Note: the PDK is modified. The flow below ran on IHP SG13G2 with a modified .lib file, in which the cells' delays, pin capacitances and power were randomly rescaled. The results are therefore not those of the original IHP SG13G2. The other PDK files (.lef, .gds, wire RC) are unchanged.

==> config.mk <==
export PLATFORM = ihp-sg13g2
export DESIGN_NAME = hazard_scoreboard
export DESIGN_NICKNAME = d
export VERILOG_FILES = /design/src/rtl/hazard_pkg.sv /design/src/rtl/md_busy_counter.sv /design/src/rtl/hazard_scoreboard.sv
export SDC_FILE = /design/constraint.sdc
export NUM_CORES = 1
export LEC_CHECK = 0
export BUFFER_PORTS_ARGS = -buffer_cell sg13g2_buf_4
export CORE_AREA = 20 20 83 86
export DETAILED_ROUTE_END_ITERATION = 16
export DIE_AREA = 0 0 103 106
export GPL_TIMING_DRIVEN = 0
export LIB_FILES = /design/modified/sg13g2_stdcell_typ_1p20V_25C.lib
export PLACE_DENSITY = 0.72
export RECOVER_POWER = 100
export SYNTH_ARGS = -nofsm -noshare
export SYNTH_HDL_FRONTEND = slang
export SYNTH_SLANG_ARGS = --single-unit
export TNS_END_PERCENT = 5
==> constraint.sdc <==
create_clock -name i_clk -period 2 [get_ports i_clk]
set_input_delay 0.1 -clock i_clk [delete_from_list [all_inputs] [get_ports i_clk]]
set_output_delay 0.1 -clock i_clk [all_outputs]
set_load 0.05 [all_outputs]
==> src/rtl/hazard_pkg.sv <==
// Shared types and helpers for the hazard scoreboard: slot entry layout and
// forwarding-select width.
package hazard_pkg;

  localparam int unsigned DEFAULT_REG_AW = 5;
  // Slot fields are sized for the widest supported configuration.
  localparam int unsigned SLOT_RW_W = 16;
  localparam int unsigned SLOT_AV_W = 3;

  typedef struct packed {
    logic                 valid;
    logic                 we;
    logic [SLOT_RW_W-1:0] rw;
    logic [SLOT_AV_W-1:0] avail;
  } slot_t;

  function automatic int unsigned fw_width(input int unsigned depth);
    return (depth > 1) ? $clog2(depth) : 1;
  endfunction

endpackage

==> src/rtl/md_busy_counter.sv <==
// Mul/div busy interlock: loads MD_LAT on issue and counts down to idle.
module md_busy_counter #(
  parameter int unsigned MD_LAT = 8
) (
  input  logic i_clk,
  input  logic i_rst,
  input  logic i_load,
  output logic o_busy
);

  localparam int unsigned CW = $clog2(MD_LAT + 1);

  logic [CW-1:0] r_cnt;

  always_ff @(posedge i_clk or posedge i_rst) begin
    if (i_rst) begin
      r_cnt <= '0;
    end else if (i_load) begin
      r_cnt <= CW'(MD_LAT);
    end else if (r_cnt != '0) begin
      r_cnt <= r_cnt - CW'(1);
    end
  end

  assign o_busy = (r_cnt != '0);

endmodule

==> src/rtl/hazard_scoreboard.sv <==
// Tracks in-flight register writes after ID and derives forwarding selects,
// load-use stall, flush bubble and the mul/div interlock.
module hazard_scoreboard
  import hazard_pkg::*;
#(
  parameter int unsigned REG_AW     = DEFAULT_REG_AW,
  parameter int unsigned DEPTH      = 3,
  parameter int unsigned ALU_AVAIL  = 2,
  parameter int unsigned LOAD_AVAIL = 3,
  parameter int unsigned MD_LAT     = 8,
  localparam int unsigned FW        = fw_width(DEPTH)
) (
  input  logic              i_clk,
  input  logic              i_rst,
  input  logic              i_id_valid,
  input  logic [REG_AW-1:0] i_ra,
  input  logic [REG_AW-1:0] i_rb,
  input  logic              i_ra_used,
  input  logic              i_rb_used,
  input  logic [REG_AW-1:0] i_rw,
  input  logic              i_we,
  input  logic              i_is_load,
  input  logic              i_is_md,
  input  logic              i_rd_hilo,
  input  logic              i_flush,
  output logic              o_stall,
  output logic              o_bubble,
  output logic [FW-1:0]     o_fwd_a,
  output logic [FW-1:0]     o_fwd_b,
  output logic              o_md_busy
);

  slot_t r_slot [1:DEPTH];

  logic [DEPTH-1:1] w_match_a;
  logic [DEPTH-1:1] w_match_b;
  logic [FW-1:0]    w_fwd_a;
  logic [FW-1:0]    w_fwd_b;
  logic             w_haz_a;
  logic             w_haz_b;
  logic             w_md_busy;
  logic             w_stall;
  logic             w_issue;
  slot_t            w_entry;

  // Slot DEPTH is the WB register; the register file already sees it.
  for (genvar k = 1; k < DEPTH; k++) begin : g_match
    assign w_match_a[k] = i_ra_used && (i_ra != '0) && r_slot[k].valid && r_slot[k].we &&
                          (r_slot[k].rw == SLOT_RW_W'(i_ra));
    assign w_match_b[k] = i_rb_used && (i_rb != '0) && r_slot[k].valid && r_slot[k].we &&
                          (r_slot[k].rw == SLOT_RW_W'(i_rb));
  end

  // Scan oldest to youngest so the youngest producer is the last to win.
  always_comb begin
    w_fwd_a = '0;
    w_fwd_b = '0;
    w_haz_a = 1'b0;
    w_haz_b = 1'b0;
    for (int k = DEPTH - 1; k >= 1; k--) begin
      if (w_match_a[k]) begin
        w_fwd_a = FW'(k);
        w_haz_a = (k + 1) < int'(r_slot[k].avail);
      end
      if (w_match_b[k]) begin
        w_fwd_b = FW'(k);
        w_haz_b = (k + 1) < int'(r_slot[k].avail);
      end
    end
  end

  assign w_stall = i_id_valid && !i_flush &&
                   (w_haz_a || w_haz_b || (w_md_busy && (i_is_md || i_rd_hilo)));
  assign w_issue = i_id_valid && !w_stall && !i_flush;

  always_comb begin
    w_entry       = '0;
    w_entry.valid = 1'b1;
    w_entry.we    = i_we;
    w_entry.rw    = SLOT_RW_W'(i_rw);
    w_entry.avail = i_is_load ? SLOT_AV_W'(LOAD_AVAIL) : SLOT_AV_W'(ALU_AVAIL);
  end

  always_ff @(posedge i_clk or posedge i_rst) begin
    if (i_rst) begin
      for (int k = 1; k <= DEPTH; k++) begin
        r_slot[k] <= '0;
      end
    end else begin
      r_slot[1] <= w_issue ? w_entry : '0;
      for (int k = 2; k <= DEPTH; k++) begin
        r_slot[k] <= r_slot[k-1];
      end
    end
  end

  md_busy_counter #(
    .MD_LAT (MD_LAT)
  ) u_md_busy_counter (
    .i_clk  (i_clk),
    .i_rst  (i_rst),
    .i_load (w_issue && i_is_md),
    .o_busy (w_md_busy)
  );

  assign o_stall   = w_stall;
  assign o_bubble  = w_stall || i_flush;
  assign o_fwd_a   = w_fwd_a;
  assign o_fwd_b   = w_fwd_b;
  assign o_md_busy = w_md_busy;

endmodule

==> ihp-sg13g2_excerpts/config.mk <==
# Some lines of ihp-sg13g2/config.mk
# The design's config.mk overrides what is set with ?=.
export DONT_USE_CELLS += \
sg13g2_lgcp_1 \
sg13g2_sighold \
sg13g2_slgcp_1 \
sg13g2_dfrbp_2
export MIN_ROUTING_LAYER    ?= Metal2
export MAX_ROUTING_LAYER    ?= Metal5
==> ihp-sg13g2_excerpts/tech.lef <==
# Some lines of ihp-sg13g2/lef/sg13g2_tech.lef
LAYER Metal1
  TYPE ROUTING ;
  DIRECTION HORIZONTAL ;
  PITCH 0.42 ;
  WIDTH 0.16 ;
END Metal1
LAYER Metal2
  TYPE ROUTING ;
  DIRECTION VERTICAL ;
  PITCH 0.48 ;
  WIDTH 0.20 ;
END Metal2
LAYER Metal3
  TYPE ROUTING ;
  DIRECTION HORIZONTAL ;
  PITCH 0.42 ;
  WIDTH 0.20 ;
END Metal3
LAYER Metal4
  TYPE ROUTING ;
  DIRECTION VERTICAL ;
  PITCH 0.48 ;
  WIDTH 0.20 ;
END Metal4
LAYER Metal5
  TYPE ROUTING ;
  DIRECTION HORIZONTAL ;
  PITCH 0.42 ;
  WIDTH 0.20 ;
END Metal5
# Some lines of ihp-sg13g2/lef/sg13g2_stdcell.lef
SITE CoreSite
  CLASS CORE ;
  SIZE 0.48 BY 3.78 ;
END CoreSite
==> ihp-sg13g2_excerpts/setRC.tcl <==
# Some lines of ihp-sg13g2/setRC.tcl
# kohm/um and pF/um, for estimates until the routed wires are extracted.
set_layer_rc -layer Metal2 -resistance 2.53519E-03 -capacitance 1.69121E-04
set_layer_rc -layer Metal3 -resistance 1.54329E-03 -capacitance 1.82832E-04
set_layer_rc -layer Metal4 -resistance 6.31424E-04 -capacitance 1.66454E-04
set_layer_rc -layer Metal5 -resistance 6.84051E-04 -capacitance 8.57431E-05
set_wire_rc -signal -resistance 2.07259E-03 -capacitance 1.73072E-04
set_wire_rc -clock -resistance 2.48603E-03 -capacitance 1.44812E-04
==> ihp-sg13g2_excerpts/modified/cells.lib <==
/* modified .lib (not the original values) */
/* Excerpt of the modified library that the flow read. It holds, for a selection of cell families,
   the type with the most instances after synthesis of run 1. It also covers part of the worst setup
   path after layout of run 1. Some of that path's arcs have their delay table, with only the index
   points near the path's slews and loads. Of an arc's conditions, only those that set its delay on
   the path are kept. The other tables are samples, cut to their first index points. Everything else
   is left out. */
/* /design/modified/sg13g2_stdcell_typ_1p20V_25C.lib (modified) */
library (sg13g2_stdcell_typ_1p20V_25C) {
  delay_model : table_lookup;
  capacitive_load_unit (1,pf);
  leakage_power_unit : "1pW";
  time_unit : "1ns";
  voltage_unit : "1V";
  nom_voltage : 1.2;
  power_lut_template (POWER_7x7ds1) {
    variable_1 : input_transition_time;
    variable_2 : total_output_net_capacitance;
  }
  lu_table_template (TIMING_DELAY_7x7ds1) {
    variable_1 : input_net_transition;
    variable_2 : total_output_net_capacitance;
  }
  power_lut_template (passive_POWER_7x1ds1) {
    variable_1 : input_transition_time;
  }
  cell (sg13g2_a221oi_1) {
    area : 14.5152;
    cell_leakage_power : 255.727;
    pin (Y) {
      direction : "output";
      function : "!((A1*A2)+(B1*B2)+C1)";
    }
    pin (A1) {
      direction : "input";
      capacitance : 0.00272923;
    }
    pin (A2) {
      direction : "input";
      capacitance : 0.00276227;
    }
    pin (B1) {
      direction : "input";
      capacitance : 0.00269057;
    }
    pin (B2) {
      direction : "input";
      capacitance : 0.00277894;
    }
    pin (C1) {
      direction : "input";
      capacitance : 0.00262743;
    }
  }
  cell (sg13g2_a22oi_1) {
    area : 10.8486;
    pin (Y) {
      direction : "output";
      function : "!((A1*A2)+(B1*B2))";
      timing () {
        related_pin : "A2";
        timing_sense : negative_unate;
        timing_type : combinational;
        when : "(A1 * B1)";
        cell_fall (TIMING_DELAY_7x7ds1) {
          index_1 ("0.0186, 0.0966, 0.174, 0.3294");
          index_2 ("0.001, 0.0234");
          values ( \
            "0.0324161, 0.0960458", \
            "0.0526426, 0.121058", \
            "0.0664032, 0.14294", \
            "0.0860662, 0.179127" \
          );
        }
      }
    }
    pin (A1) {
      direction : "input";
      capacitance : 0.00285532;
    }
    pin (A2) {
      direction : "input";
      capacitance : 0.00284803;
    }
    pin (B1) {
      direction : "input";
      capacitance : 0.00279484;
    }
    pin (B2) {
      direction : "input";
      capacitance : 0.00277416;
    }
  }
  cell (sg13g2_and4_1) {
    area : 14.5152;
    cell_leakage_power : 206.596;
    pin (X) {
      direction : "output";
      function : "(A*B*C*D)";
      timing () {
        related_pin : "A";
        timing_sense : positive_unate;
        timing_type : combinational;
        cell_rise (TIMING_DELAY_7x7ds1) {
          index_1 ("0.0186, 0.0966, 0.174");
          index_2 ("0.001, 0.0234, 0.039");
          values ( \
            "0.105818, 0.182885, 0.225263", \
            "0.13379, 0.211494, 0.253797", \
            "0.156635, 0.235192, 0.277777" \
          );
        }
      }
    }
    pin (A) {
      direction : "input";
      capacitance : 0.00272524;
    }
    pin (B) {
      direction : "input";
      capacitance : 0.00287016;
    }
    pin (C) {
      direction : "input";
      capacitance : 0.00286487;
    }
    pin (D) {
      direction : "input";
      capacitance : 0.00287402;
    }
  }
  cell (sg13g2_buf_1) {
    area : 7.2576;
    pin (X) {
      direction : "output";
      function : "A";
      timing () {
        related_pin : "A";
        timing_sense : positive_unate;
        timing_type : combinational;
        cell_rise (TIMING_DELAY_7x7ds1) {
          index_1 ("0.0186, 0.0966");
          index_2 ("0.039, 0.0648");
          values ( \
            "0.125524, 0.182347", \
            "0.152371, 0.209105" \
          );
        }
      }
    }
    pin (A) {
      direction : "input";
      capacitance : 0.00224076;
    }
  }
  cell (sg13g2_buf_4) {
    area : 14.5152;
    cell_leakage_power : 526.272;
    pin (X) {
      direction : "output";
      function : "A";
    }
    pin (A) {
      direction : "input";
      capacitance : 0.00366513;
    }
  }
  cell (sg13g2_dfrbpq_1) {
    area : 48.9888;
    cell_leakage_power : 439.044;
    pin (Q) {
      direction : "output";
      function : "IQ";
      timing () {
        related_pin : "CLK";
        timing_sense : non_unate;
        timing_type : rising_edge;
        cell_fall (TIMING_DELAY_7x7ds1) {
          index_1 ("0.0186, 0.0966");
          index_2 ("0.001, 0.0234");
          values ( \
            "0.0848568, 0.115015", \
            "0.105542, 0.135769" \
          );
        }
      }
    }
    pin (CLK) {
      direction : "input";
      capacitance : 0.00254811;
      internal_power () {
        rise_power (passive_POWER_7x1ds1) {
          index_1 ("0.0186, 0.0966, 0.174");
          values ( \
            "0.00640714, 0.00618309, 0.0061984" \
          );
        }
      }
    }
    pin (D) {
      direction : "input";
      capacitance : 0.00130605;
    }
    pin (RESET_B) {
      direction : "input";
      capacitance : 0.00467973;
    }
    ff (IQ,IQN) {
      clear : "RESET_B'";
      clocked_on : "CLK";
      next_state : "D";
    }
  }
  cell (sg13g2_inv_1) {
    area : 5.4432;
    cell_leakage_power : 92.6147;
    pin (Y) {
      direction : "output";
      function : "!(A)";
      timing () {
        related_pin : "A";
        timing_sense : negative_unate;
        timing_type : combinational;
        cell_rise (TIMING_DELAY_7x7ds1) {
          index_1 ("0.0186, 0.0966, 0.174");
          index_2 ("0.001, 0.0234");
          values ( \
            "0.0143953, 0.0594278", \
            "0.0278834, 0.0891653", \
            "0.0346215, 0.112721" \
          );
        }
      }
      internal_power () {
        related_pin : "A";
        rise_power (POWER_7x7ds1) {
          index_1 ("0.0186, 0.0966, 0.174");
          index_2 ("0.001, 0.0234, 0.039");
          values ( \
            "0.000971757, 0.00124962, 0.0012458", \
            "0.000971469, 0.00109494, 0.00114401", \
            "0.0010889, 0.0010593, 0.00108893" \
          );
        }
      }
    }
    pin (A) {
      direction : "input";
      capacitance : 0.00329757;
    }
  }
  cell (sg13g2_mux2_1) {
    area : 18.144;
    cell_leakage_power : 371.972;
    pin (X) {
      direction : "output";
      function : "(!S*A0)+(S*A1)";
      timing () {
        related_pin : "A0";
        timing_sense : positive_unate;
        timing_type : combinational;
        cell_rise (TIMING_DELAY_7x7ds1) {
          index_1 ("0.0186, 0.0966, 0.174");
          index_2 ("0.001, 0.0234");
          values ( \
            "0.0730967, 0.138437", \
            "0.105955, 0.171603", \
            "0.128315, 0.194789" \
          );
        }
      }
    }
    pin (A0) {
      direction : "input";
      capacitance : 0.00247469;
    }
    pin (A1) {
      direction : "input";
      capacitance : 0.0025673;
    }
    pin (S) {
      direction : "input";
      capacitance : 0.00449478;
    }
  }
  cell (sg13g2_nand2_1) {
    area : 7.2576;
    cell_leakage_power : 116.181;
    pin (Y) {
      direction : "output";
      function : "!(A*B)";
      timing () {
        related_pin : "A";
        timing_sense : negative_unate;
        timing_type : combinational;
        cell_rise (TIMING_DELAY_7x7ds1) {
          index_1 ("0.0186, 0.0966");
          index_2 ("0.001, 0.0234");
          values ( \
            "0.0159026, 0.0608022", \
            "0.0305939, 0.0906591" \
          );
        }
      }
    }
    pin (A) {
      direction : "input";
      capacitance : 0.00282821;
    }
    pin (B) {
      direction : "input";
      capacitance : 0.00291856;
    }
  }
  cell (sg13g2_nor2_1) {
    area : 7.2576;
    cell_leakage_power : 106.971;
    pin (Y) {
      direction : "output";
      function : "!(A+B)";
    }
    pin (A) {
      direction : "input";
      capacitance : 0.00258458;
    }
    pin (B) {
      direction : "input";
      capacitance : 0.0024812;
    }
  }
  cell (sg13g2_nor4_1) {
    area : 10.8864;
    pin (Y) {
      direction : "output";
      function : "!(A+B+C+D)";
      timing () {
        related_pin : "A";
        timing_sense : negative_unate;
        timing_type : combinational;
        cell_rise (TIMING_DELAY_7x7ds1) {
          index_1 ("0.0186, 0.0966");
          index_2 ("0.001, 0.0234");
          values ( \
            "0.0869025, 0.286952", \
            "0.105871, 0.306505" \
          );
        }
      }
    }
    pin (A) {
      direction : "input";
      capacitance : 0.00253874;
    }
    pin (B) {
      direction : "input";
      capacitance : 0.00255255;
    }
    pin (C) {
      direction : "input";
      capacitance : 0.00252648;
    }
    pin (D) {
      direction : "input";
      capacitance : 0.0024077;
    }
  }
  cell (sg13g2_o21ai_1) {
    area : 9.072;
    cell_leakage_power : 126.64;
    pin (Y) {
      direction : "output";
      function : "!((A1+A2)*B1)";
      timing () {
        related_pin : "A2";
        timing_sense : negative_unate;
        timing_type : combinational;
        cell_rise (TIMING_DELAY_7x7ds1) {
          index_1 ("0.0186, 0.0966, 0.174");
          index_2 ("0.001, 0.0234");
          values ( \
            "0.057899, 0.2142", \
            "0.0870184, 0.249472", \
            "0.107457, 0.283927" \
          );
        }
      }
    }
    pin (A1) {
      direction : "input";
      capacitance : 0.00360756;
    }
    pin (A2) {
      direction : "input";
      capacitance : 0.00357444;
    }
    pin (B1) {
      direction : "input";
      capacitance : 0.0034343;
    }
  }
  cell (sg13g2_or2_1) {
    area : 9.072;
    cell_leakage_power : 166.598;
    pin (X) {
      direction : "output";
      function : "(A+B)";
      timing () {
        related_pin : "A";
        timing_sense : positive_unate;
        timing_type : combinational;
        cell_rise (TIMING_DELAY_7x7ds1) {
          index_1 ("0.0186, 0.0966");
          index_2 ("0.001, 0.0234, 0.039");
          values ( \
            "0.0377657, 0.0819685, 0.111069", \
            "0.0626654, 0.107219, 0.136354" \
          );
        }
      }
    }
    pin (A) {
      direction : "input";
      capacitance : 0.00187625;
    }
    pin (B) {
      direction : "input";
      capacitance : 0.00174581;
    }
  }
  cell (sg13g2_xnor2_1) {
    area : 14.5152;
    cell_leakage_power : 311.627;
    pin (Y) {
      direction : "output";
      function : "!(A^B)";
      internal_power () {
        related_pin : "B";
        rise_power (POWER_7x7ds1) {
          index_1 ("0.0186, 0.0966");
          index_2 ("0.001, 0.0234, 0.039");
          values ( \
            "0.00397733, 0.0039608, 0.00387056", \
            "0.00380874, 0.00388756, 0.00386841" \
          );
        }
      }
    }
    pin (A) {
      direction : "input";
      capacitance : 0.00494718;
    }
    pin (B) {
      direction : "input";
      capacitance : 0.00447771;
    }
  }
  cell (sg13g2_xor2_1) {
    area : 14.5152;
    pin (X) {
      direction : "output";
      function : "(A^B)";
      timing () {
        related_pin : "A";
        timing_sense : positive_unate;
        timing_type : combinational;
        when : "!B";
        cell_fall (TIMING_DELAY_7x7ds1) {
          index_1 ("0.0186, 0.0966");
          index_2 ("0.001, 0.0234, 0.039");
          values ( \
            "0.0771381, 0.131287, 0.162452", \
            "0.102592, 0.157634, 0.188953" \
          );
        }
      }
    }
    pin (A) {
      direction : "input";
      capacitance : 0.00505584;
    }
    pin (B) {
      direction : "input";
      capacitance : 0.00451934;
    }
  }
}
Results with the modified .lib:
# After elaboration in Yosys (flattened, before gate mapping)
# Index checks and enable logic that the tools add are counted.
[totals]
register_bits = 46
in_bits = 25
output_inout_bits = 7
word_cells = 58
[op_classes]
n_addsub = 1
n_lt_le_gt_ge = 2
eq_ne = 4
muxes = 12
reduce_logical = 30
[op_table]
columns = ["operator", "n"]
rows = [
  ["16-bit by 5-bit == test with 1-bit output", 4],
  ["21-bit 2-to-1 mux", 1],
  ["1-bit logical AND", 20],
  ["5-bit nonzero test", 2],
  ["2-bit 2-to-1 mux", 4],
  ["4-bit 2-to-1 mux", 2],
  ["2-bit by 3-bit < comparator with 1-bit output (first input constant)", 2],
  ["1-bit 2-to-1 mux", 5],
  ["1-bit logical OR", 4],
  ["4-bit nonzero test", 1],
  ["4-bit by 1-bit subtractor with 4-bit output (second input constant)", 1],
  ["1-bit zero test", 2],
  ["2-bit nonzero test", 1],
]

# Logic depth before layout (Yosys ltp)
# Gate-level depths: netlist of run 1.
[logic_depth]
depth_word = 15
depth_mapped = 6
ltp_nobuf = 5

# Hierarchy
# A second synthesis of run 1 with hierarchy kept.
[hier_totals]
hier_cells = 107
area_unflattened_um2 = 1825.2
[by_module_without_submodules]
columns = ["module", "n_inst", "cells_each", "area_each_um2", "seq_area_each_um2"]
rows = [
  ["hazard_scoreboard", 1, 90, 1500.5, 734.8],
  ["md_busy_counter", 1, 17, 324.8, 196.0],
]

# Worst setup path after synthesis of run 1
# Ideal clock, no wire load.
[synth_path]
path_type = "input-to-output"
startpoint = "input i_rb[2]"
endpoint = "output o_fwd_b[1]"
t_arrival_ns = 1.040
t_required_ns = 1.900
setup_slack_ns = 0.860
path_stages = 4
n_path_buf = 0
path_cell_list = "nor4_1 > a221oi_1 > and2_1 > nor4_1"
[synth_between]
elab_chain_len = 7
word_cells_on_any_way = 12
classes_between = "eq/ne: 2; mux: 2; reduce/logical: 8"
[synth_lines]
columns = ["element", "line", "rtl"]
rows = [
  ["from (decl)", "hazard_scoreboard.sv:17", "input logic [REG_AW-1:0] i_rb,"],
  ["5-bit nonzero test", "hazard_scoreboard.sv:50", "assign w_match_b[k] = i_rb_used && (i_rb != '0) && r_slot[k].valid && r_slot[k].we &&"],
  ["1-bit logical AND (4 in a row)", "hazard_scoreboard.sv:50", ""],
  ["2-bit 2-to-1 mux", "hazard_scoreboard.sv:65", "if (w_match_b[k]) begin"],
  ["2-bit 2-to-1 mux *", "hazard_scoreboard.sv:65", ""],
  ["to (decl)", "hazard_scoreboard.sv:29", "output logic [FW-1:0] o_fwd_b,"],
]
# Mark *: on every way between the ends. The rest lies on a longest branch, timed or not.

# Worst setup path in the final report of run 1
[layout_path]
startpoint = "register r_slot[49] (netlist name)"
endpoint = "output o_stall"
[layout_between]
elab_chain_len = 6
word_cells_on_any_way = 9
classes_between = "eq/ne: 2; mux: 2; reduce/logical: 5"
[layout_lines]
columns = ["element", "line", "rtl"]
rows = [
  ["from (decl)", "hazard_scoreboard.sv:33", "slot_t r_slot [1:DEPTH];"],
  ["from (signal, indexed assignment)", "hazard_scoreboard.sv:92", "r_slot[k] <= r_slot[k-1];"],
  ["16-bit by 5-bit == test with 1-bit output (on tied branches)", "hazard_scoreboard.sv:49, hazard_scoreboard.sv:51", ""],
  ["1-bit logical AND (on tied branches)", "hazard_scoreboard.sv:48, hazard_scoreboard.sv:50", ""],
  ["1-bit 2-to-1 mux (on tied branches)", "hazard_scoreboard.sv:61, hazard_scoreboard.sv:65", ""],
  ["1-bit logical OR * (2 in a row)", "hazard_scoreboard.sv:73", "(w_haz_a || w_haz_b || (w_md_busy && (i_is_md || i_rd_hilo)));"],
  ["1-bit logical AND *", "hazard_scoreboard.sv:72", "assign w_stall = i_id_valid && !i_flush &&"],
  ["to (decl)", "hazard_scoreboard.sv:26", "output logic o_stall,"],
]
# Marked as above.

# Cells and area after synthesis of run 1, for the excerpt's cell types
[synth_cells_by_type]
columns = ["cell", "n", "area_um2"]
rows = [
  ["dfrbpq_1", 19, 930.8],
  ["inv_1", 15, 81.6],
  ["xnor2_1", 10, 145.2],
  ["xor2_1", 9, 130.6],
  ["nand2_1", 9, 65.3],
  ["nor2_1", 9, 65.3],
  ["nor4_1", 5, 54.4],
  ["o21ai_1", 5, 45.4],
  ["or2_1", 3, 27.2],
  ["a221oi_1", 2, 29.0],
  ["mux2_1", 1, 18.1],
  ["and4_1", 1, 14.5],
  ["buf_4", 1, 14.5],
  ["a22oi_1", 1, 10.8],
  ["types not in the excerpt (10)", 16, 170.6],
  ["total", 106, 1803.5],
]

# Slew, load and delay along the final worst setup path of run 1
# Extracted parasitics: loads include the wires, and delays are computed at the effective capacitance, not at the whole load.
[layout_path_start]
path_type = "reg-to-output"
launch_clock_arrival_ns = 0.1401
[layout_arcs]
columns = ["cell", "pins", "edges", "input_wire_delay_ns", "input_slew_ns", "load_cap_pF", "arc_delay_ns", "t_out_ns"]
rows = [
  ["dfrbpq_1", "CLK->Q", "rise->fall", 0.0000, 0.0414, 0.0155, 0.1103, 0.2504],
  ["xor2_1", "A->X", "fall->fall", 0.0003, 0.0307, 0.0044, 0.0893, 0.3400],
  ["nor4_1", "A->Y", "fall->rise", 0.0000, 0.0415, 0.0075, 0.1504, 0.4904],
  ["a22oi_1", "A2->Y", "rise->fall", 0.0000, 0.1352, 0.0108, 0.0913, 0.5818],
  ["o21ai_1", "A2->Y", "fall->rise", 0.0001, 0.0650, 0.0066, 0.1155, 0.6973],
  ["nor2b_1", "B_N->Y", "rise->rise", 0.0001, 0.1023, 0.0034, 0.0908, 0.7882],
  ["buf_1", "A->X", "rise->rise", 0.0000, 0.0365, 0.0549, 0.1659, 0.9541],
]
[layout_path_end]
t_arrival_ns = 0.9553
t_required_ns = 1.9000
setup_slack_ns = 0.9447

Results with the modified .lib:
==> flow_summary.toml, run 1 <==
[run_status]
run_status = "complete, no violations"

[synthesis]
synthDominantAreaCellType = "dfrbpq_1"
synth.lib_cells_used.distinct = 24
synth.avg_cell_area_um2 = 17.0
post_synth_main_area_contributors = "dfrbpq_1 (52%), xnor2_1 (8.0%), xor2_1 (7.2%)"
mappedNetlistArea_mm2 = 0.00180
synth-seq-cells = 19
netlist_instances = 106
yosysTopAreaCellShare = 0.516
yosysSeqAreaShare = 0.516
mappedNetlistNets = 131
ys.warnings.count = 1

[power_and_ir_drop]
power_density_mw_per_mm2 = 287
vdd.ir_drop.worst_mv = 2.70
leakage_nw = 161
finalPower_mw = 0.655

[clock_tree]
cts_max_path_buffers = 2
cts.root.buffer_cell = "buf_2"
post_cts_hold_buffer_count = 0
cts-htree-levels = 2
cts.repair_timing.setup_buffer_count = 0
clk_latency_ns = 0.14
number_of_clock_buffers_inserted_by_tritoncts = 5
tritoncts = "built"
cts_resized = 0
clock_sink_count = 19
path_clk_slew_ns = 0.04

[sta]
finalSetupTns_ns = 0
drv_fanout = 0
achievable-frequency_ghz = 0.948
fin_worst_hold_slack_ns = 0.0546
worst-slew-pin-transition_ns = 0.246
fin_crit_sh = 0.528
setup_viol_count_final = 0
finalWorstPathRequiredPeriod_ns = 1.06
rsz0062_at_grt = "no"
finalHoldViolations = 0
timing.slew.headroom = 0.902
final_max_tran_viols = 0
clock-skew-final_ns = 0.00468

[die]
die_x_um = 103
tapCellCount = 0
core_area_mm2 = 0.00377
dieArea_mm2 = 0.0109
row_count = 16
design.portCount = 32
floorplan.initialDensity = 0.478
die_h_um = 106

[placement]
gp_congestion = 0.506
hpwlAfterDp_mm = 2.98
dpl.cell_count = 141
placement.io_buffers = 31

[flow_run]
max-cap-violations = 0

[critical_path]
cp_data_arrival_time_ns = 0.96
critical_path_peak_fanout = 3
crit_path_end = "o_stall"
crit_start = "r_slot[49]"
r2r_start = "r_slot[49]"
worst-r2r-cell-count = 7
r2r_slack_ns = 1.05
crit_required_ns = 1.90
critPathCaptureType = "output pin"
regToRegEndpoint = "r_slot[45]"
cp-start-kind = "flip-flop"
worst-setup-path-type = "flip-flop to output pin"

[grt]
gr-usage-all-layers = 0.0489
initial_antenna_violation_count = 0
grt_pass1_vias = 894
grt_start_max_net_pins = 9
gr-total-overflow = 0
grt_pass1_wl_mm = 5.62

[detailed_routing]
final_antenna_net_count = 0
routedWlPerCell_um = 23.7
metal3WireLength_mm = 1.50
highest-signal-layer = "Metal4"
drt-vias-per-instance = 5.41
wl_metal4_um = 26
metal2Wirelength_mm = 1.97
dr_total_vias = 795
route.final.wire_length_mm = 3.49
drcViolationCount = 0
detail_route.first_pass.iterations = 4
initialDrtViolationCount = 41

[finish]
num-fill-cells = 202
syn_to_final_growth_pct = 26.6
layout-drive-gt1-share = 0.204
antenna_fix_cells = 0
layout.core_utilization = 0.605
fin_nets = 173
stdcell_count = 147

[min_path]
min_path_type = "primary input to flip-flop"
metrics by stage:
stage	area (um^2)	worst slack, ns
final	2280	0.945
after CTS	2340	1.01
after detailed placement	2280	1.09
after global placement	2250	1.14
after global routing	2280	0.822
after floorplan	1800	0.860
layout by cell type (no fill, tap or decap), types with 2 or more instances in the layout:
| cell | n |
|---|---|
| buf_4 | 24 |
| nand3_1 | 3 |
| dfrbpq_1 | 19 |
| nand4_1 | 3 |
| nand2_1 | 9 |
| inv_1 | 15 |
| xor2_1 | 9 |
| nor2_1 | 9 |
| nor3_1 | 2 |
| xnor2_1 | 10 |
| nor2b_1 | 2 |
| dlygate4sd2_1 | 2 |
| a221oi_1 | 2 |
| or2_1 | 3 |
| buf_1 | 10 |
| buf_2 | 6 |
| nor4_1 | 6 |
| o21ai_1 | 5 |
power by group:
part	total (mW)	internal, mW	switching [mW]
Sequential	0.379	0.350	0.0295
Combinational	0.168	0.0598	0.108
Clock	0.108	0.0361	0.0715
worst max-delay path, stage by stage, from the launching register on:
cell	delay (ns)
dfrbpq_1	0.11
xor2_1	0.09
nor4_1	0.15
a22oi_1	0.09
o21ai_1	0.12
nor2b_1	0.09
buf_1	0.17
Yosys cell counts:
| library cell | n |
|---|---|
| and2_1 | 1 |
| a221oi_1 | 2 |
| and4_1 | 1 |
| nand4_1 | 3 |
| a21oi_1 | 1 |
| o21ai_1 | 5 |
| nand2_1 | 9 |
| dfrbpq_1 | 19 |
| mux2_1 | 1 |
| buf_4 | 1 |
| nand3_1 | 3 |
| and3_1 | 1 |
| nand2b_1 | 1 |
| or2_1 | 3 |
| nor3_1 | 2 |
| xnor2_1 | 10 |
| nor4_2 | 1 |
| a22oi_1 | 1 |
| nor2_1 | 9 |
| a21o_1 | 1 |
| xor2_1 | 9 |
| nor4_1 | 5 |
| inv_1 | 15 |
| nor2b_1 | 2 |
how the worst min path moves through the flow:
stage | end | cells past startpoint | slack [ns] | start
detailed placement | r_slot[40] | 0 | 0.12 | r_slot[61]
finish | r_slot[49] | 3 | 0.05 | i_rw[4]
CTS | r_slot[49] | 3 | 0.05 | i_rw[4]
global route | r_slot[49] | 3 | 0.04 | i_rw[4]
global placement | r_slot[27] | 0 | 0.12 | r_slot[48]
floorplan | r_slot[40] | 0 | 0.11 | r_slot[61]
final cells by class:
cell class	count	area [um^2]	share of cell area
flip-flops and latches	19	931	0.408
multi-input cells	71	766	0.335
repair buffers	35	435	0.191
inverters	15	81.6	0.0358
clock buffers	6	54.4	0.0238
plain buffers	1	14.5	0.00636
registers in the layout, summed over array words and instances, names as in the netlist:
name and count:
r_slot 15, u_md_busy_counter.r_cnt 4
per-layer routing:
layer | track usage | up-vias
Metal5 | 0 | -
Metal4 | 0 | 0
Metal3 | 0.0711 | 9
Metal2 | 0.134 | 340
Metal1 | - | 446
cells by family after synthesis:
group	synth area share
and+or+nand+nor	0.208
DFF	0.516
AOI/OAI and AO/OA	0.0593
buffers and inverters	0.0533
muxes	0.0101
xor gates and xnor gates	0.153
No activity file was read; power rests on OpenSTA's default activity.
==> run 2, diff against run 1 <==
--- a/config.mk
+++ b/config.mk
@@ -5,13 +5,14 @@
 export SDC_FILE = /design/constraint.sdc
 export NUM_CORES = 1
 export LEC_CHECK = 0
+export ABC_AREA = 1
 export BUFFER_PORTS_ARGS = -buffer_cell sg13g2_buf_4
 export CORE_AREA = 20 20 83 86
 export DETAILED_ROUTE_END_ITERATION = 16
 export DIE_AREA = 0 0 103 106
 export GPL_TIMING_DRIVEN = 0
 export LIB_FILES = /design/modified/sg13g2_stdcell_typ_1p20V_25C.lib
-export PLACE_DENSITY = 0.72
+export PLACE_DENSITY = 0.75
 export RECOVER_POWER = 100
 export SYNTH_ARGS = -nofsm -noshare
 export SYNTH_HDL_FRONTEND = slang
==> constraint.sdc (replaced) <==
create_clock -name i_clk -period 1.04 [get_ports i_clk]
set_input_delay 0.052 -clock i_clk [delete_from_list [all_inputs] [get_ports i_clk]]
set_output_delay 0.052 -clock i_clk [all_outputs]
set_load 0.05 [all_outputs]
Results with the modified .lib:
==> run 2 against run 1 <==
Net effect: area after synthesis increased by 6.9%; count of clock-buffer cells in the layout unchanged; routed wire length increased by 4.9%; cell count up 18%; critical path type unchanged; critical endpoint is now o_bubble; via count rose by 16%; critical path depth is 6 higher.
==> flow_summary.toml, run 2 <==
[critical_path]
cp-start-kind = "flip-flop"
cp_data_arrival_time_ns = 0.81
worst-r2r-cell-count = 11
worst-setup-path-type = "flip-flop to output pin"
critical_path_peak_fanout = 4
crit_required_ns = 0.99
critPathCaptureType = "output pin"

[finish]
antenna_fix_cells = 0
multi_input_area_um2 = 856
layout.core_utilization = 0.634
syn_to_final_growth_pct = 24.1
largest_register_ffs = 15
mostFrequentLayoutCell = "nand2_1"
seq_area_um2 = 931
layout_top_registers = "r_slot (15), u_md_busy_counter.r_cnt (4)"
fin_nets = 200
mostFrequentLayoutCells = "nand2_1 (32), buf_4 (23), inv_1 (22), dfrbpq_1 (19), nor2_1 (10)"
layout-drive-gt1-share = 0.224
max_flop_register = "r_slot"
num-fill-cells = 206

[sta]
fin_crit_sh = 0.826
worst-slew-pin-transition_ns = 0.183
clock-skew-final_ns = 0.00710
finalSetupTns_ns = 0
finalHoldViolations = 0
achievable-frequency_ghz = 1.16
rsz0062_at_grt = "no"
finalWorstPathRequiredPeriod_ns = 0.859
drv_fanout = 0
timing.slew.headroom = 0.927
setup_viol_count_final = 0
final_max_tran_viols = 0

[synthesis]
mappedNetlistNets = 159
post_synth_main_area_contributors = "dfrbpq_1 (48%), nand2_1 (12%), xor2_1 (6.8%)"
ys.warnings.count = 1
synthDominantAreaCellType = "dfrbpq_1"
synth-seq-cells = 19
synth.lib_cells_used.distinct = 19
synth_commonest_cells = "nand2_1 (31), inv_1 (22), dfrbpq_1 (19)"
yosysSeqAreaShare = 0.483
yosysMostFrequentCell = "nand2_1"
mappedNetlistArea_mm2 = 0.00193
yosysTopAreaCellShare = 0.483
synth.avg_cell_area_um2 = 14.4
netlist_instances = 134
synth_flop_cell = "dfrbpq_1"

[die]
design.portCount = 32
floorplan.initialDensity = 0.511
row_count = 16
tapCellCount = 0
die_x_um = 103
core_area_mm2 = 0.00377
dieArea_mm2 = 0.0109
die_h_um = 106

[placement]
gp_congestion = 0.540
hpwlAfterDp_mm = 3.16
placement.io_buffers = 31

[flow_run]
max-cap-violations = 0

[clock_tree]
cts.repair_timing.setup_buffer_count = 0
tritoncts = "built"
cts.root.buffer_cell = "buf_2"
number_of_clock_buffers_inserted_by_tritoncts = 5
cts-htree-levels = 2
cts_max_path_buffers = 2
clk_latency_ns = 0.14
clock_sink_count = 19
path_clk_slew_ns = 0.04
cts_resized = 0
post_cts_hold_buffer_count = 0

[detailed_routing]
route.final.wire_length_mm = 3.66
initialDrtViolationCount = 44
routedWlPerCell_um = 21.0
drt-vias-per-instance = 5.29
detail_route.first_pass.iterations = 4
drcViolationCount = 0
final_antenna_net_count = 0
dr_total_vias = 920

[power_and_ir_drop]
power_density_mw_per_mm2 = 506
leakage_nw = 149
vdd.ir_drop.worst_mv = 6.19
finalPower_mw = 1.21

[grt]
grt_start_max_net_pins = 9
grt_pass1_wl_mm = 5.92
grt_pass1_vias = 931
gr-usage-all-layers = 0.0505
gr-total-overflow = 0
initial_antenna_violation_count = 0

[run_status]
run_status = "complete, no violations"

[min_path]
timing.hold.worst_path_depth = 2
min_path_type = "primary input to flip-flop"
run 2: changes by cell type in the layout (fill, tap and decap cells not counted), moves of 4 or more:
cell      previous run  this run
nor3_1               2         6
xnor2_1             10         2
nor2b_2              0         7
nand2_1              9        32
inv_1               15        22
nor4_1               6         0
nand2b_1             1         6
run 2: per-layer routing:
metal | GRT usage | vias up | wire [um]
Metal5 | 0 | - | 0
Metal4 | 0 | 0 | 180
Metal3 | 0.0721 | 27 | 1560
Metal2 | 0.140 | 385 | 1920
Metal1 | - | 508 | -
run 2: worst paths after layout:
check | from | to | slack [ns]
worst max-delay path | r_slot[45] | o_bubble | 0.18
worst min-delay path | i_rw[3] | r_slot[48] | 0.02
worst max register to register | r_slot[45] | r_slot[46] | 0.31
worst min register to register | r_slot[61] | r_slot[40] | 0.11
max in group asynchronous | i_rst | r_slot[28] | 0.59
min in group asynchronous | i_rst | r_slot[24] | 0.25
run 2: cells by family after synthesis:
logic type,Yosys count,share of synthesized area
xor+xnor,11,0.0828
flops,19,0.483
simple gates,75,0.337
buf+inv,23,0.0696
compound gates,6,0.0282
run 2: cell type report:
type / count / area share
Sequential cell: 19 / 0.389
Buffer: 1 / 0.00303
Clock buffer: 6 / 0.0227
Timing Repair Buffer: 34 / 0.177
Multi-Input combinational cell: 92 / 0.358
Inverter: 22 / 0.0500
run 2: power breakdown:
part,switching (mW),internal (mW)
Sequential,0.0385,0.666
Clock,0.140,0.0695
Combinational,0.195,0.102
Total,0.373,0.837
run 2: through the flow:
stage                     hold WS (ns)  setup WS (ns)  cell area (um^2)  std cells
after global placement           0.106          0.353              2380        165
after CTS                       0.0142          0.175              2450        174
final                           0.0219          0.181              2390        174
after floorplan                  0.104          0.187              1930        134
after detailed placement         0.109          0.330              2400        168
after global routing          0.000553         0.0715              2390        174
run 2: worst max-delay path, stage by stage, from the launching register on:
cell and delay (ns):
dfrbpq_1 0.11, inv_1 0.03, nand2b_1 0.04, nand2_1 0.03, nand2_1 0.04, nor2_1 0.05
nand3_1 0.07, nand2_1 0.04, nand2_1 0.06, nand2_1 0.03, nand2_1 0.04, nand2b_1 0.03
buf_2 0.11
==> run 3, diff against run 2 <==
--- a/config.mk
+++ b/config.mk
@@ -5,14 +5,14 @@
 export SDC_FILE = /design/constraint.sdc
 export NUM_CORES = 1
 export LEC_CHECK = 0
-export ABC_AREA = 1
+export ABC_AREA = 0
 export BUFFER_PORTS_ARGS = -buffer_cell sg13g2_buf_4
 export CORE_AREA = 20 20 83 86
 export DETAILED_ROUTE_END_ITERATION = 16
 export DIE_AREA = 0 0 103 106
 export GPL_TIMING_DRIVEN = 0
 export LIB_FILES = /design/modified/sg13g2_stdcell_typ_1p20V_25C.lib
-export PLACE_DENSITY = 0.75
+export PLACE_DENSITY = 0.72
 export RECOVER_POWER = 100
 export SYNTH_ARGS = -nofsm -noshare
 export SYNTH_HDL_FRONTEND = slang
==> constraint.sdc (replaced) <==
create_clock -name i_clk -period 0.9 [get_ports i_clk]
set_input_delay 0.045 -clock i_clk [delete_from_list [all_inputs] [get_ports i_clk]]
set_output_delay 0.045 -clock i_clk [all_outputs]
set_load 0.05 [all_outputs]
Results with the modified .lib:
==> run 3 against run 2 <==
Net effect: the flow now finishes with violations (negative setup slack); sequential share of layout area shrank 3.1 points; non-clock buffer count grew 17; first-iteration DRC count grew 4.5%; routed wire length grew 3.9%; clock skew shrank 0.0052 ns; count of clock-buffer cells in the layout is the same; cell count shrank 6.3%; global-route usage grew 0.19 points; via count shrank 4.8%; final area grew 9.5%; total power grew 30%; critical path depth shrank 6; largest cell class unchanged.
==> flow_summary.toml, run 3 (synthesized netlist as in run 1, its figures left out) <==
[sta]
fin_worst_hold_slack_ns = 0.0556
finalHoldViolations = 0
timing.slew.headroom = 0.895
clock-skew-final_ns = 0.00188
finalWorstPathRequiredPeriod_ns = 0.949
final.setup.worst_slack_ns = -0.0488
rsz0062_at_grt = "yes"
setup_viol_count_final = 2
fin_crit_sh = 1.05
achievable-frequency_ghz = 1.05
worst-slew-pin-transition_ns = 0.264
final_max_tran_viols = 0
drv_fanout = 0

[finish]
largest_register_ffs = 15
max_flop_register = "r_slot"
mostFrequentLayoutCells = "buf_4 (29), inv_1 (15), dfrbpq_1 (15), xnor2_1 (10), buf_1 (10)"
layout_top_registers = "r_slot (15), u_md_busy_counter.r_cnt (4)"
syn_to_final_growth_pct = 45.3
stdcell_count = 163
num-fill-cells = 179
final_std_cell_area_no_fill_mm2 = 0.00262
mostFrequentLayoutCell = "buf_4"
layout-drive-gt1-share = 0.301
fin_nets = 189
antenna_fix_cells = 0

[grt]
gr-usage-all-layers = 0.0524
grt_start_max_net_pins = 9
grt_pass1_vias = 937
grt_pass1_wl_mm = 6.00
initial_antenna_violation_count = 0
gr-total-overflow = 0

[placement]
dpl.cell_count = 141
gp_congestion = 0.506
placement.io_buffers = 31
place_area_mm2 = 0.00229
hpwlAfterDp_mm = 2.94

[detailed_routing]
routedWlPerCell_um = 23.3
drt-vias-per-instance = 5.37
initialDrtViolationCount = 46
route.final.wire_length_mm = 3.80
final_antenna_net_count = 0
drcViolationCount = 0
dr_total_vias = 876
detail_route.first_pass.iterations = 5

[critical_path]
critical_path_peak_fanout = 2
crit_required_ns = 0.85
cp_data_arrival_time_ns = 0.90
cp-start-kind = "flip-flop"
critPathCaptureType = "output pin"
worst-setup-path-type = "flip-flop to output pin"
r2r_slack_ns = 0.04

[power_and_ir_drop]
vdd.ir_drop.worst_mv = 5.92
leakage_nw = 141
power_density_mw_per_mm2 = 601

[run_status]
violations_in_the_final_reports = "negative setup slack"
run_status = "finished with violations"

[die]
design.portCount = 32
die_h_um = 106
core_area_mm2 = 0.00377
tapCellCount = 0
dieArea_mm2 = 0.0109
row_count = 16
floorplan.initialDensity = 0.478
die_x_um = 103

[flow_run]
max-cap-violations = 0

[clock_tree]
tritoncts = "built"
path_clk_slew_ns = 0.04
cts-htree-levels = 2
clk_latency_ns = 0.14
clock_sink_count = 19
cts_max_path_buffers = 2
number_of_clock_buffers_inserted_by_tritoncts = 5
cts.root.buffer_cell = "buf_2"

[min_path]
min_path_type = "primary input to flip-flop"
==> run 3: cell count changes in the layout (fill, tap and decap cells not counted), moves of 6 or more <==
cell           delta
nand2_1          -23
xnor2_1           +8
dlygate4sd3_1     +7
inv_1             -7
buf_4             +6
nor2b_2           -6
==> run 3: path summary, 6_finish.rpt <==
check	startpoint	end	depth (start not counted)
min in group asynchronous	i_rst	r_slot[41]	3
worst max-delay path	r_slot[61]	o_stall	6
worst max register to register	r_slot[61]	r_slot[42]	9
max in group asynchronous	i_rst	r_slot[27]	4
worst min register to register	r_slot[48]	r_slot[27]	0
worst min-delay path	i_is_md	u_md_busy_counter.r_cnt[3]	3
==> run 3: layer usage <==
metal | share of wire | up-vias | global-route usage | wire length, um
Metal5 | 0 | - | 0 | 0
Metal4 | 0.018 | 0 | 0 | 68
Metal3 | 0.36 | 10 | 0.0711 | 1380
Metal2 | 0.62 | 387 | 0.151 | 2350
Metal1 | - | 479 | - | -
==> run 3: final cells by class <==
type	count	area (um^2)	area share
Sequential cell	19	938	0.358
Multi-Input combinational cell	71	806	0.307
Timing Repair Buffer	51	726	0.277
Inverter	15	81.6	0.0312
Clock buffer	6	54.4	0.0208
Buffer	1	14.5	0.00554
==> run 3: metrics by stage <==
stage               TNS [ns]   util  power [mW]  setup slack, ns
floorplan            -0.0700      -        1.09          -0.0700
global placement           0  0.600        1.23            0.128
detailed placement         0  0.608        1.26           0.0608
CTS                  -0.0177  0.668        1.55          -0.0161
global route          -0.304  0.694        1.69           -0.116
finish               -0.0935  0.694        1.57          -0.0488
==> run 3: critical path, cell delays in order (launching register included) <==
cell and delay, ns:
dfrbpq_2 0.11, and3_1 0.11, and4_1 0.15, a22oi_1 0.06
o21ai_1 0.15, nor2b_2 0.12, buf_8 0.07
==> run 3: power by group <==
part           switching [mW]  internal, mW
clock                   0.176        0.0804
sequential             0.0695         0.779
combinational           0.272         0.198
total                   0.517          1.06
==> run 3: timing repair <==
action,CTS,global route
pin swaps,4,9
endpoints found under the hold margin,7,0
gates resized for setup,7,8
endpoints found under the setup margin,2,12
setup buffers,4,5
hold buffers,7,0
